<file path="src/rtl/gbe_phy_rx_align_if.sv">
// PHY-side receive pins and MAC-side assembled byte stream of the RX aligner.
// The aligner uses the slave modport; the PHY model uses the master modport.
interface gbe_phy_rx_align_if;
  logic       sel_1000m;
  logic [7:0] rx_d;
  logic       rx_dv;
  logic       rx_err;
  logic [7:0] gmii_rx_d;
  logic       gmii_rx_dv;
  logic       gmii_rx_err;
  logic       gmii_rx_eof;

  modport master (
    output sel_1000m, rx_d, rx_dv, rx_err,
    input  gmii_rx_d, gmii_rx_dv, gmii_rx_err, gmii_rx_eof
  );

  modport slave (
    input  sel_1000m, rx_d, rx_dv, rx_err,
    output gmii_rx_d, gmii_rx_dv, gmii_rx_err, gmii_rx_eof
  );
endinterface

</file>
<file path="src/rtl/gbe_phy_rx_align.sv">
// RX PHY adapter: GMII byte passthrough or SFD-aligned MII nibble assembly,
// with dribble / bad-preamble detection and saturating event counters.
module gbe_phy_rx_align #(
  parameter int PIPE_STAGES = 2,
  parameter int CNT_W       = 16
) (
  input  logic                 clk_i,
  input  logic                 rst_i,
  gbe_phy_rx_align_if.slave    rx,
  output logic                 dribble_o,
  output logic [CNT_W-1:0]     frame_cnt_o,
  output logic [CNT_W-1:0]     dribble_cnt_o,
  output logic [CNT_W-1:0]     bad_pre_cnt_o
);

  typedef enum logic [1:0] {ST_IDLE, ST_PRE, ST_DATA, ST_DISCARD} state_t;

  localparam logic [CNT_W-1:0] CNT_ONE = {{(CNT_W-1){1'b0}}, 1'b1};
  localparam logic [CNT_W-1:0] CNT_MAX = {CNT_W{1'b1}};

  // Each stage carries {sel, err, dv, d}; sel travels with the data so the
  // mode is sampled in step with the dv edge it belongs to.
  logic [10:0] pipe_reg [PIPE_STAGES];

  always_ff @(posedge clk_i) begin
    if (rst_i) begin
      for (int i = 0; i < PIPE_STAGES; i++) pipe_reg[i] <= '0;
    end else begin
      pipe_reg[0] <= {rx.sel_1000m, rx.rx_err, rx.rx_dv, rx.rx_d};
      for (int i = 1; i < PIPE_STAGES; i++) pipe_reg[i] <= pipe_reg[i-1];
    end
  end

  logic [7:0] d;
  logic       dv, err, sel;
  assign d   = pipe_reg[PIPE_STAGES-1][7:0];
  assign dv  = pipe_reg[PIPE_STAGES-1][8];
  assign err = pipe_reg[PIPE_STAGES-1][9];
  assign sel = pipe_reg[PIPE_STAGES-1][10];

  state_t     state_reg, state_next;
  logic       mode_reg, mode_next;
  logic       par_reg, par_next;
  logic       pend_reg, pend_next;
  logic [3:0] pend_nib_reg, pend_nib_next;
  logic       pend_err_reg, pend_err_next;
  logic [7:0] out_d_reg, out_d_next;
  logic       out_dv_reg, out_dv_next;
  logic       out_err_reg, out_err_next;
  logic       eof_reg, eof_next;
  logic       dribble_reg, dribble_next;
  logic [CNT_W-1:0] frame_cnt_reg, dribble_cnt_reg, bad_pre_cnt_reg;
  logic       frame_inc, drib_inc, bad_inc;
  logic       pre_nib;
  logic       p_cur;

  // The first MII nibble is handled from IDLE as a preamble nibble with p=0.
  assign p_cur = (state_reg == ST_PRE) && par_reg;

  always_comb begin
    state_next    = state_reg;
    mode_next     = mode_reg;
    par_next      = par_reg;
    pend_next     = pend_reg;
    pend_nib_next = pend_nib_reg;
    pend_err_next = pend_err_reg;
    out_d_next    = out_d_reg;
    out_dv_next   = 1'b0;
    out_err_next  = 1'b0;
    eof_next      = 1'b0;
    dribble_next  = 1'b0;
    frame_inc     = 1'b0;
    drib_inc      = 1'b0;
    bad_inc       = 1'b0;
    pre_nib       = 1'b0;

    unique case (state_reg)
      ST_IDLE: begin
        par_next  = 1'b0;
        pend_next = 1'b0;
        if (dv) begin
          mode_next = sel;
          if (sel) begin
            state_next   = ST_DATA;
            out_dv_next  = 1'b1;
            out_d_next   = d;
            out_err_next = err;
          end else begin
            pre_nib = 1'b1;
          end
        end
      end
      ST_PRE: begin
        if (!dv) begin
          state_next = ST_IDLE;
          par_next   = 1'b0;
        end else begin
          pre_nib = 1'b1;
        end
      end
      ST_DATA: begin
        if (dv) begin
          if (mode_reg) begin
            out_dv_next  = 1'b1;
            out_d_next   = d;
            out_err_next = err;
          end else if (pend_reg) begin
            out_dv_next  = 1'b1;
            out_d_next   = {d[3:0], pend_nib_reg};
            out_err_next = err | pend_err_reg;
            pend_next    = 1'b0;
          end else begin
            pend_next     = 1'b1;
            pend_nib_next = d[3:0];
            pend_err_next = err;
          end
        end else begin
          // A leftover nibble at frame end is a dribble nibble and is dropped.
          state_next   = ST_IDLE;
          eof_next     = 1'b1;
          frame_inc    = 1'b1;
          dribble_next = pend_reg & ~mode_reg;
          drib_inc     = pend_reg & ~mode_reg;
          pend_next    = 1'b0;
        end
      end
      ST_DISCARD: begin
        if (!dv) state_next = ST_IDLE;
      end
      default: state_next = ST_IDLE;
    endcase

    if (pre_nib) begin
      if (d[3:0] == 4'h5) begin
        if (p_cur) begin
          out_dv_next  = 1'b1;
          out_d_next   = 8'h55;
          out_err_next = err;
        end
        par_next   = ~p_cur;
        state_next = ST_PRE;
      end else if (d[3:0] == 4'hD) begin
        // SFD aligns the byte lanes; an unpaired preceding 5 is discarded.
        out_dv_next  = 1'b1;
        out_d_next   = 8'hD5;
        out_err_next = err;
        par_next     = 1'b0;
        pend_next    = 1'b0;
        state_next   = ST_DATA;
      end else begin
        bad_inc    = 1'b1;
        par_next   = 1'b0;
        state_next = ST_DISCARD;
      end
    end
  end

  always_ff @(posedge clk_i) begin
    if (rst_i) begin
      state_reg       <= ST_IDLE;
      mode_reg        <= 1'b0;
      par_reg         <= 1'b0;
      pend_reg        <= 1'b0;
      pend_nib_reg    <= 4'h0;
      pend_err_reg    <= 1'b0;
      out_d_reg       <= 8'h00;
      out_dv_reg      <= 1'b0;
      out_err_reg     <= 1'b0;
      eof_reg         <= 1'b0;
      dribble_reg     <= 1'b0;
      frame_cnt_reg   <= '0;
      dribble_cnt_reg <= '0;
      bad_pre_cnt_reg <= '0;
    end else begin
      state_reg    <= state_next;
      mode_reg     <= mode_next;
      par_reg      <= par_next;
      pend_reg     <= pend_next;
      pend_nib_reg <= pend_nib_next;
      pend_err_reg <= pend_err_next;
      out_d_reg    <= out_d_next;
      out_dv_reg   <= out_dv_next;
      out_err_reg  <= out_err_next;
      eof_reg      <= eof_next;
      dribble_reg  <= dribble_next;
      if (frame_inc && frame_cnt_reg != CNT_MAX)
        frame_cnt_reg <= frame_cnt_reg + CNT_ONE;
      if (drib_inc && dribble_cnt_reg != CNT_MAX)
        dribble_cnt_reg <= dribble_cnt_reg + CNT_ONE;
      if (bad_inc && bad_pre_cnt_reg != CNT_MAX)
        bad_pre_cnt_reg <= bad_pre_cnt_reg + CNT_ONE;
    end
  end

  assign rx.gmii_rx_d   = out_d_reg;
  assign rx.gmii_rx_dv  = out_dv_reg;
  assign rx.gmii_rx_err = out_err_reg;
  assign rx.gmii_rx_eof = eof_reg;
  assign dribble_o      = dribble_reg;
  assign frame_cnt_o    = frame_cnt_reg;
  assign dribble_cnt_o  = dribble_cnt_reg;
  assign bad_pre_cnt_o  = bad_pre_cnt_reg;

endmodule

</file>
<file path="src/flat_wrapper.sv">
// flat-port wrapper written by rule: the top's interface ports become plain ports
module gbe_phy_rx_align_flat 
#(
  parameter int PIPE_STAGES = 2,
  parameter int CNT_W       = 16
)
  (clk_i, rst_i, dribble_o, frame_cnt_o, dribble_cnt_o, bad_pre_cnt_o, rx_sel_1000m, rx_rx_d, rx_rx_dv, rx_rx_err, rx_gmii_rx_d, rx_gmii_rx_dv, rx_gmii_rx_err, rx_gmii_rx_eof);
  gbe_phy_rx_align_if rx_i ();
  input  logic clk_i;
  input  logic rst_i;
  output logic dribble_o;
  output logic [CNT_W-1:0] frame_cnt_o;
  output logic [CNT_W-1:0] dribble_cnt_o;
  output logic [CNT_W-1:0] bad_pre_cnt_o;
  input wire logic [$bits(rx_i.sel_1000m)-1:0] rx_sel_1000m;
  input wire logic [$bits(rx_i.rx_d)-1:0] rx_rx_d;
  input wire logic [$bits(rx_i.rx_dv)-1:0] rx_rx_dv;
  input wire logic [$bits(rx_i.rx_err)-1:0] rx_rx_err;
  output wire logic [$bits(rx_i.gmii_rx_d)-1:0] rx_gmii_rx_d;
  output wire logic [$bits(rx_i.gmii_rx_dv)-1:0] rx_gmii_rx_dv;
  output wire logic [$bits(rx_i.gmii_rx_err)-1:0] rx_gmii_rx_err;
  output wire logic [$bits(rx_i.gmii_rx_eof)-1:0] rx_gmii_rx_eof;
  assign rx_i.sel_1000m = rx_sel_1000m;
  assign rx_i.rx_d = rx_rx_d;
  assign rx_i.rx_dv = rx_rx_dv;
  assign rx_i.rx_err = rx_rx_err;
  assign rx_gmii_rx_d = rx_i.gmii_rx_d;
  assign rx_gmii_rx_dv = rx_i.gmii_rx_dv;
  assign rx_gmii_rx_err = rx_i.gmii_rx_err;
  assign rx_gmii_rx_eof = rx_i.gmii_rx_eof;
  gbe_phy_rx_align #(.PIPE_STAGES(PIPE_STAGES), .CNT_W(CNT_W)) u_core (.clk_i(clk_i), .rst_i(rst_i), .rx(rx_i), .dribble_o(dribble_o), .frame_cnt_o(frame_cnt_o), .dribble_cnt_o(dribble_cnt_o), .bad_pre_cnt_o(bad_pre_cnt_o));
endmodule
</file>
<file path="config.mk">
export PLATFORM = asap7
export DESIGN_NAME = gbe_phy_rx_align_flat
export DESIGN_NICKNAME = d
export VERILOG_FILES = /design/src/rtl/gbe_phy_rx_align_if.sv /design/src/rtl/gbe_phy_rx_align.sv /design/src/flat_wrapper.sv
export SDC_FILE = /design/constraint.sdc
export NUM_CORES = 1
export LEC_CHECK = 0
export ABC_AREA = 0
export BUFFER_PORTS_ARGS = -buffer_cell BUFx2_ASAP7_75t_R
export CAP_MARGIN = 20
export CORE_AREA = 2 2 11 14.8
export CORNER = BC
export DETAILED_ROUTE_END_ITERATION = 8
export DIE_AREA = 0 0 13 16.8
export PLACE_DENSITY = 0.77
export SLEW_MARGIN = 10
export SYNTH_ARGS = -nofsm -noshare
export SYNTH_HDL_FRONTEND = slang
export SYNTH_SLANG_ARGS = --single-unit
</file>
<file path="constraint.sdc">
# times in ps, capacitances in fF
create_clock -name clk_i -period 460 [get_ports clk_i]
set_input_delay 92 -clock clk_i [delete_from_list [all_inputs] [get_ports clk_i]]
set_output_delay 92 -clock clk_i [all_outputs]
set_load 1 [all_outputs]
</file>
==> metrics.log, run 1 <==
[metrics] outcome: finished clean
[metrics] capture instance of the worst register-to-register path: u_core.bad_pre_cnt_o[6]
[metrics] Setup-failing EPs final: 0
[metrics] mean cell area of the mapped netlist: 0.1328 um^2
[metrics] Worst R2R Start: u_core.state_reg[1]
[metrics] hold slack: between 30 and 40 ps
[metrics] maximum net fanout on the critical path: 14
[metrics] Final Cell Area: a little under 70 um^2
[metrics] I/O pin count: 73
[metrics] antenna viol nets, final: 0
[metrics] row cnt: between 40 and 50
[metrics] part of the power in registers: between 50% and 60%
[metrics] power share of the combinational group: 3.8%
[metrics] vias after detailed routing: approximately 4000
[metrics] maximum operating frequency: about 4100 MHz
[metrics] count of routing violations after the opening detailed-route iteration: 119
[metrics] Total Die Area: ~220 um^2
[metrics] Post-DP Area: approximately 66 um^2
[metrics] buffers added on ports: ~70
[metrics] DIE WIDTH: 13 um
[metrics] leftover overflow at the end of global routing: 0
[metrics] unrepaired setup endpoints after global routing: false
[metrics] net switching fraction of the power: a little over a fifth
[metrics] Post-Route WL: ~1100 um
[metrics] crit path time final: between 200 and 250 ps
[metrics] Static Leak: about 42 nW
[metrics] IR drop worst, VDD: ~2 mV
[metrics] max-cap check violation count: 0
[metrics] number of endpoints with negative hold slack in the final report: 0
[metrics] flip-flop cell with the highest count after synthesis: DFFHQNx1_ASAP7_75t_R
[metrics] most frequently used cell type in the post-synthesis netlist: DFFHQNx1_ASAP7_75t_R
[metrics] drt drc: 0
[metrics] sinks on the clock net: ~90
[metrics] number of nets at the end of the flow: between 500 and 600
[metrics] total power draw: ~530 uW
[metrics] layout overhead on the synthesized area: 15.62%
[metrics] origin of the worst min-delay path: u_core.pipe_reg[0][3]
[metrics] clock root buffer: BUFx4_ASAP7_75t_R
[metrics] worst reg-to-reg path cell count: 5
[metrics] total of flip-flops plus latches after synthesis: 92
[metrics] critical path class: reg -> reg
[metrics] number of flip-flops in the largest register: 22
[metrics] critical path cell sequence: INVx1 -> AO211x2 -> AOI211x1 -> NAND3x1 -> AND3x1
[metrics] CTS tree: built
[metrics] HPWL reported at the end of detailed placement: about 830 um
[metrics] fraction of final layout cells sized beyond drive strength 1: 33.33%
[metrics] top cell type's share of synthesized area: between 40% and 50%
[metrics] flop2flop setup slack: ~220 ps
[metrics] required time worst endpoint: approximately 500 ps
[metrics] Power Dens Cells: between 7000 and 8000 nW/um^2
[metrics] number of buffers inserted by post-CTS setup repair: 0
[metrics] Worst path max stage delay: 70 ps
[metrics] share of async-settable or async-resettable flops after synthesis: 0%
[metrics] Worst slew margin: 61.92%
[metrics] Inserted Clock Buffers: 9
[metrics] Layout fillers: a little under 600
[metrics] Crit path arrival time: 285 ps
[metrics] starting density of the core: between 50% and 60%
[metrics] endpoint of the worst hold-timing path: u_core.pipe_reg[0][14]
[metrics] DIE HEIGHT: ~17 um
[metrics] nature of the critical path endpoint: register
[metrics] final cycle utilization of the critical path: between 50% and 60%
[metrics] pins over their slew limit: 0
[metrics] Hold Crit Class: reg -> reg
[metrics] Synth Warn #: 1
[metrics] area of all sequential standard cells: 26.83 um^2
[metrics] most area-consuming cells after synthesis: DFFHQNx1_ASAP7_75t_R (46%), INVx1_ASAP7_75t_R (5.7%), NOR2x1_ASAP7_75t_R (4.0%), NAND2x1_ASAP7_75t_R (3.7%), OR3x1_ASAP7_75t_R (3.7%)
[metrics] launching element type of the critical path: register
[metrics] number of gates resized after cts: 0
[metrics] Netlist cell types: 32
[metrics] router iterations before antenna repair: 3
[metrics] Longest Clk Path Bufs: 2
[metrics] multi-input combinational cell area: 27.60 um^2
[metrics] source-to-sink clock delay at the later pin of the worst-skew pair: ~48 ps
[metrics] fraction of the mapped netlist area in adder cells: 0%
[metrics] number of vias per cell after detailed routing: around 6.5
[metrics] hold-fix buffer count after cts: 0
[metrics] sequential cell area fraction in the yosys report: between 40% and 50%
[metrics] maximum number of pins on one net before global-route repair: 34
[metrics] cell accounting for the most synthesized area: DFFHQNx1_ASAP7_75t_R
[metrics] Worst Tran Pin Value: approximately 120 ps
[metrics] post-synth net total: ~460
[metrics] main combinational cell family by area after synthesis: simple AND/OR/NAND/NOR gates
[metrics] clock network power share: around two fifths
[metrics] global-route wire length before repair: ~1700 um
[metrics] GRT Total Usage: 6.020%
[metrics] xor/xnor cell area share of the yosys netlist: between 2 and 2.5%
[metrics] clock transition time at the flip-flop clock pins of the worst setup and hold paths: between 20 and 25 ps
[metrics] share of the synthesized area in compound gates (AO/OA/AOI/OAI): 17.11%
[metrics] Diodes inserted: 0
[metrics] cell depth of the worst hold path: 1
[metrics] share of the core filled with cells: around three fifths
[metrics] Post-Syn Area: a little under 60 um^2
[metrics] Routed wire per std cell: approximately 1.8 um
[metrics] fraction of the mapped netlist area in simple logic gates: a little over a quarter
[metrics] standard cell core area: 110.7 um^2
[metrics] Pint: 416.9 uW
[metrics] maximum level of the CTS H-tree: 3
[metrics] summed negative setup slack over all endpoints: 0 ps
[metrics] via count of the first global-routing pass: between 3000 and 4000
[metrics] Worst Skew: between 3 and 4 ps
[metrics] net switching power of the design: around 120 uW
[metrics] critical-path cell with the highest stage delay: DFFHQNx1_ASAP7_75t_R
[metrics] placer's final routability congestion estimate: ~0.55
[metrics] Gate Count Post-Synth: approximately 440
[metrics] most frequent cells after synthesis: DFFHQNx1_ASAP7_75t_R (92), INVx1_ASAP7_75t_R (76), NOR2x1_ASAP7_75t_R (27)
-- placed cells by master, fill, tap and decap left out, drive strengths merged, types with 9 or more instances in the layout --
| cell | count |
|---|---|
| INV | 77 |
| AOI21 | 10 |
| OR3 | 27 |
| OA211 | 17 |
| AND2 | 20 |
| NOR2 | 27 |
| OR4 | 19 |
| OA21 | 11 |
| OR5 | 9 |
| BUF | 89 |
| DFFHQN | 92 |
| NAND2 | 25 |
| OAI21 | 15 |
| XNOR2 | 9 |
| AND3 | 24 |
| AO21 | 15 |
-- critical path: cells and delay by family (launching register included) --
family,cells,cell delay (ps)
AO/OA/AOI/OAI,2,66
buffers and inverters,1,31
flip-flops,1,70
AND/OR/NAND/NOR,2,64
-- layout make-up --
cell class	instances	area share (%)
clock inverter	1	0.1503
clock buffer	15	2.835
tap	92	3.952
timing repair buffer	74	7.990
multi-input combinational	261	40.66
sequential	92	39.52
inverter	76	4.897
-- metrics by stage --
stage	setup slack (ps)	instances
floorplan	239.5	442
global placement	198.3	595
detailed placement	197.2	595
CTS	216.4	611
global route	205.9	611
finish	215.3	611
-- worst max path at each step --
stage                             from                       end  slack (ps)  cells after the start
6_report           u_core.state_reg[1]   u_core.bad_pre_cnt_o[6]         215                      5
3_5_place_dp                     rst_i   u_core.bad_pre_cnt_o[8]         197                      4
3_3_place_gp                     rst_i   u_core.bad_pre_cnt_o[8]         198                      4
2_1_floorplan  u_core.dribble_cnt_o[3]  u_core.dribble_cnt_o[12]         239                      5
4_1_cts        u_core.bad_pre_cnt_o[8]   u_core.bad_pre_cnt_o[1]         216                      5
5_1_grt        u_core.bad_pre_cnt_o[8]   u_core.bad_pre_cnt_o[1]         206                      5
-- power groups by stage --
stage / logic [mW] / clock network, mW / registers (mW)
3_5_place_dp: 0.0204 / 0 / 0.319
5_1_grt: 0.0214 / 0.215 / 0.307
2_1_floorplan: 0.0170 / 0 / 0.318
3_3_place_gp: 0.0202 / 0 / 0.319
4_1_cts: 0.0205 / 0.207 / 0.307
6_report: 0.0202 / 0.206 / 0.307
-- routing by layer --
metal | track usage, % | up-vias | routed length (um)
M4 | 2.930 | 49 | 95
M1 | - | 1647 | -
M7 | 0 | - | 0
M5 | 1.926 | 0 | 36
M6 | 0 | 0 | 0
M2 | 11.49 | 2116 | 381
M3 | 12.82 | 186 | 567
-- kinds of logic after synthesis --
logic type	count (synthesis)
and+or+nand+nor	169
DFF	92
buffers and inverters	89
AOI/OAI and AO/OA	83
xor gates and xnor gates	9
Note: power is estimated with default switching activity, not from simulation.
==> run 2: changes to the inputs <==
Settings changed: ABC_AREA 0 to 1, CORE_AREA 2 2 11 14.8 to 2 2 11.9 16, DIE_AREA 0 0 13 16.8 to 0 0 13.9 18, PLACE_DENSITY 0.77 to 0.75.
Clock period 460 ps to 245 ps, I/O delays scaled along.
==> metrics.log, run 2 <==
[metrics] outcome: finished clean
[metrics] Worst Tran Pin Value: between 100 and 150 ps
[metrics] most frequently used cell type in the post-synthesis netlist: INVx1_ASAP7_75t_R
[metrics] placer's final routability congestion estimate: roughly 0.54
[metrics] router iterations before antenna repair: 4
[metrics] critical path class: reg -> reg
[metrics] source-to-sink clock delay at the later pin of the worst-skew pair: slightly below 50 ps
[metrics] fraction of the mapped netlist area in adder cells: 0%
[metrics] count of routing violations after the opening detailed-route iteration: 73
[metrics] antenna viol nets, final: 0
[metrics] flip-flop cell with the highest count after synthesis: DFFHQNx1_ASAP7_75t_R
[metrics] number of vias per cell after detailed routing: about 6
[metrics] share of the synthesized area in compound gates (AO/OA/AOI/OAI): 17.86%
[metrics] main combinational cell family by area after synthesis: simple AND/OR/NAND/NOR gates
[metrics] Crit path max-delay family: simple AND/OR/NAND/NOR gates
[metrics] Worst path max stage delay: 54 ps
[metrics] Setup-failing EPs final: 0
[metrics] Total Die Area: about 250 um^2
[metrics] critical-path cell with the highest stage delay: DFFHQNx1_ASAP7_75t_R
[metrics] number of buffers inserted by post-CTS setup repair: 0
[metrics] critical path cell sequence: NOR2x2 -> NAND2x2 -> NOR2x2 -> NAND2x2 -> NOR2x2 -> AOI21x1 -> INVx1 -> NAND2x1 -> AOI21x1
[metrics] buffers added on ports: just over 70
[metrics] Gate Count Post-Synth: between 500 and 600
[metrics] drt drc: 0
[metrics] HPWL reported at the end of detailed placement: around 950 um
[metrics] pins over their slew limit: 0
[metrics] maximum level of the CTS H-tree: 3
[metrics] Routed wire per std cell: ~1.6 um
[metrics] maximum net fanout on the critical path: 11
[metrics] most common cell after layout, fill and taps aside: INVx1_ASAP7_75t_R
[metrics] launching element type of the critical path: register
[metrics] mean cell area of the mapped netlist: 0.1237 um^2
[metrics] Diodes inserted: 0
[metrics] Hold Crit Class: in -> reg
[metrics] GRT Total Usage: 5.975%
[metrics] layout overhead on the synthesized area: 14.12%
[metrics] clock root buffer: BUFx4_ASAP7_75t_R
[metrics] DIE HEIGHT: 18 um
[metrics] xor/xnor cell area share of the yosys netlist: around 4.3%
[metrics] required time worst endpoint: 291 ps
[metrics] cell accounting for the most synthesized area: DFFHQNx1_ASAP7_75t_R
[metrics] unrepaired setup endpoints after global routing: false
[metrics] sinks on the clock net: just over 90
[metrics] final cycle utilization of the critical path: 94.62%
[metrics] row cnt: 51
[metrics] number of nets at the end of the flow: between 600 and 700
[metrics] nature of the critical path endpoint: register
[metrics] most area-consuming cells after synthesis: DFFHQNx1_ASAP7_75t_R (38%), NOR2x1_ASAP7_75t_R (10%), NAND2x1_ASAP7_75t_R (9.6%), AOI21x1_ASAP7_75t_R (8.7%), INVx1_ASAP7_75t_R (6.1%)
[metrics] sequential cell area fraction in the yosys report: between 30% and 40%
[metrics] leftover overflow at the end of global routing: 0
[metrics] number of flip-flops in the largest register: 22
[metrics] final setup slack of the worst path: 13.17 ps
[metrics] Power Dens Cells: around 14000 nW/um^2
[metrics] Worst Skew: between 3 and 4 ps
[metrics] global-route wire length before repair: between 1500 and 2000 um
[metrics] Worst slew margin: 65.44%
[metrics] Longest Clk Path Bufs: 2
[metrics] post-synth net total: 580
[metrics] Synth Warn #: 1
[metrics] Crit path arrival time: 277 ps
[metrics] total of flip-flops plus latches after synthesis: 92
[metrics] number of gates resized after cts: 0
[metrics] cell mode on critical path: NOR2x2_ASAP7_75t_R
[metrics] starting density of the core: 51.81%
[metrics] standard cell core area: ~140 um^2
[metrics] Post-Route WL: 1213 um
[metrics] via count of the first global-routing pass: 4282
[metrics] Static Leak: 48.16 nW
[metrics] I/O pin count: 73
[metrics] CTS tree: built
[metrics] crit path time final: ~230 ps
[metrics] worst setup timing slack at the placement stage: around 8.2 ps
[metrics] vias after detailed routing: roughly 4400
[metrics] fraction of final layout cells sized beyond drive strength 1: about a quarter
[metrics] most frequent cells after synthesis: INVx1_ASAP7_75t_R (98), DFFHQNx1_ASAP7_75t_R (92), NOR2x1_ASAP7_75t_R (82)
[metrics] hold-fix buffer count after cts: 0
[metrics] Inserted Clock Buffers: 9
[metrics] maximum number of pins on one net before global-route repair: 50
[metrics] max-cap check violation count: 0
[metrics] Post-Syn Area: 70.12 um^2
[metrics] summed negative setup slack over all endpoints: 0 ps
[metrics] Netlist cell types: 29
[metrics] fraction of the mapped netlist area in simple logic gates: between 30% and 40%
[metrics] number of buffer and inverter instances along the worst setup path: 1
[metrics] share of async-settable or async-resettable flops after synthesis: 0%
[metrics] clock transition time at the flip-flop clock pins of the worst setup and hold paths: between 20 and 25 ps
[metrics] maximum operating frequency: between 4000 and 5000 MHz
[metrics] DIE WIDTH: between 10 and 15 um
[metrics] number of endpoints with negative hold slack in the final report: 0
[metrics] most frequent cells in the layout: INVx1_ASAP7_75t_R (98), DFFHQNx1_ASAP7_75t_R (92), NOR2x1_ASAP7_75t_R (82)
[metrics] IR drop worst, VDD: just under 5 mV
[metrics] top cell type's share of synthesized area: a little under two fifths
run 2: cell types whose count changed in the layout (fill, tap and decap cells not counted), sizes merged, moves of 11 or more:
cell / change
AOI21: +42
INV: +32
NAND2: +55
NOR2: +62
OA211: -11
OR3: -25
OR4: -18
XOR2: +19
run 2: report_power, final:
part | switching (mW) | leakage, nW | total (mW) | internal, mW
Combinational | 0.0310 | 30.7 | 0.0502 | 0.0192
Clock | 0.215 | 2.33 | 0.477 | 0.262
Sequential | 0.00615 | 15.1 | 0.575 | 0.569
Total | 0.253 | 48.2 | 1.10 | 0.849
run 2: logic make-up (layout without fill, tap and decap cells):
kind of cell	count (synthesis)	count (layout)
compound gates	105	105
buf+inv	125	200
xor+xnor	19	19
flops	92	92
simple gates	226	226
run 2: per-layer routing:
| metal | GRT usage, % | routed length [um] |
|---|---|---|
| M3 | 13.17 | 640 |
| M4 | 1.929 | 76 |
| M2 | 11.78 | 456 |
| M7 | 0 | 0 |
| M6 | 0 | 0 |
| M5 | 1.933 | 39 |
run 2: worst reg2reg max path: cells and delay by family (launching register included):
family          cells  stage delay, ps
buf+inv             1              37
compound gates      2              23
flops               1              54
simple gates        6             113
run 2: through the flow:
step                      area (um^2)  utilization, %  hold WS (ps)  total power, mW  cells
after floorplan                 70.12               -         32.84           0.6408    567
after global routing            80.02           59.13         4.939            1.128    744
after global placement          77.24           57.08         32.91           0.6480    729
final                           80.02           59.13         8.454            1.102    744
after detailed placement        77.24           57.08         33.07           0.6485    729
after CTS                       80.02           59.13         7.096            1.108    744
run 2: worst paths after layout:
kind,end,cells past startpoint,startpoint,slack [ps]
worst max-delay path,u_core.frame_cnt_o[2],9,u_core.frame_cnt_o[0],13
worst min-delay path,u_core.pipe_reg[0][6],2,rx_rx_d[6],8
worst max register to register,u_core.frame_cnt_o[2],9,u_core.frame_cnt_o[0],13
worst min register to register,u_core.pipe_reg[0][16],1,u_core.pipe_reg[0][5],33
run 2: cell type report:
type	instances	area [um^2]
Sequential cell	92	26.83
Fill cell	742	55.32
Tap cell	102	2.974
Clock buffer	12	2.231
Inverter	107	4.811
Multi-Input combinational cell	350	36.74
Timing Repair Buffer	78	5.890
Clock inverter	3	0.5395
==> run 3: changes to the inputs <==
Settings changed: ABC_AREA 1 to unset, BUFFER_PORTS_ARGS -buffer_cell BUFx2_ASAP7_75t_R to unset, CORE_AREA 2 2 11.9 16 to 2 2 11 14.8, DIE_AREA 0 0 13.9 18 to 0 0 13 16.8, DONT_BUFFER_PORTS set to 1, PLACE_DENSITY 0.75 to 0.71.
==> metrics.log, run 3 (synthesis gave the netlist of run 1 again) <==
[metrics] vias after detailed routing: ~3800
[metrics] Total Die Area: ~220 um^2
[metrics] drt drc: 0
[metrics] source-to-sink clock delay at the later pin of the worst-skew pair: 51 ps
[metrics] unrepaired setup endpoints after global routing: false
[metrics] nature of the critical path endpoint: register
[metrics] clock transition time at the flip-flop clock pins of the worst setup and hold paths: around 22 ps
[metrics] DIE WIDTH: between 10 and 15 um
[metrics] worst reg-to-reg path cell count: 6
[metrics] worst setup timing slack at the placement stage: around 21 ps
[metrics] pins over their slew limit: 0
[metrics] buffers added on ports: 0
[metrics] placer's final routability congestion estimate: around 0.56
[metrics] final setup slack of the worst path: about 27 ps
[metrics] clock root buffer: BUFx4_ASAP7_75t_R
[metrics] Worst Skew: slightly above 5 ps
[metrics] count of routing violations after the opening detailed-route iteration: roughly 110
[metrics] number of vias per cell after detailed routing: 6.871
[metrics] global-route wire length before repair: between 1500 and 2000 um
[metrics] HPWL reported at the end of detailed placement: 826.2 um
[metrics] GRT Total Usage: approximately 6.2%
[metrics] standard cell core area: 110.7 um^2
[metrics] summed negative setup slack over all endpoints: 0 ps
[metrics] critical path class: reg -> reg
[metrics] max-cap check violation count: 0
[metrics] Power Dens Cells: 15710 nW/um^2
[metrics] most frequent cells in the layout: DFFHQNx1_ASAP7_75t_R (92), INVx1_ASAP7_75t_R (76), NOR2x1_ASAP7_75t_R (27)
[metrics] launching element type of the critical path: register
[metrics] Worst Tran Pin Value: 89.85 ps
[metrics] Crit path arrival time: approximately 270 ps
[metrics] multi-input combinational cell area: around 28 um^2
[metrics] fraction of final layout cells sized beyond drive strength 1: around a quarter
[metrics] most common cell after layout, fill and taps aside: DFFHQNx1_ASAP7_75t_R
[metrics] Static Leak: about 39 nW
[metrics] final cycle utilization of the critical path: 88.94%
[metrics] CTS tree: built
[metrics] number of nets at the end of the flow: between 400 and 500
[metrics] antenna viol nets, final: 0
[metrics] number of flip-flops in the largest register: 22
[metrics] Diodes inserted: 0
[metrics] Routed wire per std cell: between 1.5 and 2 um
[metrics] maximum level of the CTS H-tree: 3
[metrics] number of endpoints with negative hold slack in the final report: 0
[metrics] starting density of the core: a little over half
[metrics] outcome: finished clean
[metrics] row cnt: 46
[metrics] number of buffers inserted by post-CTS setup repair: 0
[metrics] layout overhead on the synthesized area: 9.411%
[metrics] share of the core filled with cells: between 50% and 60%
[metrics] Layout fillers: about 580
[metrics] DIE HEIGHT: about 17 um
[metrics] Longest Clk Path Bufs: 2
[metrics] Worst slew margin: 71.92%
[metrics] maximum net fanout on the critical path: 7
[metrics] sinks on the clock net: slightly above 90
[metrics] Hold Crit Class: in -> reg
[metrics] Setup-failing EPs final: 0
[metrics] required time worst endpoint: 294 ps
[metrics] IR drop worst, VDD: 6.065 mV
[metrics] Post-Route WL: 1116 um
[metrics] router iterations before antenna repair: 4
[metrics] maximum operating frequency: roughly 4600 MHz
[metrics] flop2flop setup slack: about 27 ps
[metrics] area of all sequential standard cells: approximately 27 um^2
[metrics] leftover overflow at the end of global routing: 0
[metrics] I/O pin count: 73
[metrics] via count of the first global-routing pass: about 3600
[metrics] crit path time final: ~220 ps
[metrics] cell depth of the worst hold path: 2
[metrics] Inserted Clock Buffers: 9
[metrics] maximum number of pins on one net before global-route repair: 37
==> run 3: cell count changes in the layout (fill, tap and decap cells not counted), moves of 19 or more <==
cell	previous run	this run
AOI21x1_ASAP7_75t_R	52	10
BUFx2_ASAP7_75t_R	72	13
INVx1_ASAP7_75t_R	98	76
NAND2x1_ASAP7_75t_R	77	25
NOR2x1_ASAP7_75t_R	82	27
OR3x1_ASAP7_75t_R	2	25
XOR2x2_ASAP7_75t_R	19	0
==> run 3: final timing paths <==
check | from | to
max | u_core.dribble_cnt_o[4] | u_core.dribble_cnt_o[5]
max reg2reg | u_core.dribble_cnt_o[4] | u_core.dribble_cnt_o[5]
min reg2reg | u_core.pipe_reg[0][5] | u_core.pipe_reg[0][16]
min | rst_i | u_core.rx.gmii_rx_err
==> run 3: metrics by stage <==
step           hold WS (ps)  cells  cell area [um^2]  power, mW
3_5_place_dp          32.85    530             61.22     0.6276
5_1_grt               4.427    559             64.24      1.032
3_3_place_gp          32.73    530             61.22     0.6274
2_1_floorplan         32.84    442             58.71     0.6289
4_1_cts               3.221    559             64.24      1.015
6_report              5.330    559             64.24      1.009
==> run 3: layout make-up <==
cell class / count / share of cell area, %
Multi-Input combinational cell: 261 / 42.96
Sequential cell: 92 / 41.76
Inverter: 76 / 5.175
Tap cell: 92 / 4.176
Timing Repair Buffer: 22 / 2.701
Clock buffer: 11 / 2.474
Clock inverter: 5 / 0.7490
==> run 3: worst max-delay path, stage by stage, from the launching register on <==
cell and delay (ps):
DFFHQNx1_ASAP7_75t_R 46, OR5x1_ASAP7_75t_R 38, OR5x2_ASAP7_75t_R 49, OAI21x1_ASAP7_75t_R 25, BUFx3_ASAP7_75t_R 24, OAI21x1_ASAP7_75t_R 7, OA211x2_ASAP7_75t_R 27
==> run 3: repair_timing <==
action | in CTS | in global routing
resized for setup | 0 | 0
hold buffers | 13 | 0
hold endpoints to repair | 31 | 0
==> run 3: routing by layer <==
| metal | wire [um] | up-vias | track usage [%] |
|---|---|---|---|
| M1 | - | 1543 | - |
| M2 | 368 | 2020 | 11.60 |
| M3 | 585 | 217 | 13.21 |
| M4 | 109 | 59 | 2.948 |
| M5 | 52 | 2 | 2.237 |
| M6 | 0 | 0 | 0 |
| M7 | 0 | - | 0 |
==> run 3: where the power goes <==
group / switching (mW) / internal, mW / total, mW
Clock: 0.211 / 0.185 / 0.397
Combinational: 0.0224 / 0.0152 / 0.0377
Sequential: 0.00627 / 0.569 / 0.575
Total: 0.240 / 0.769 / 1.01
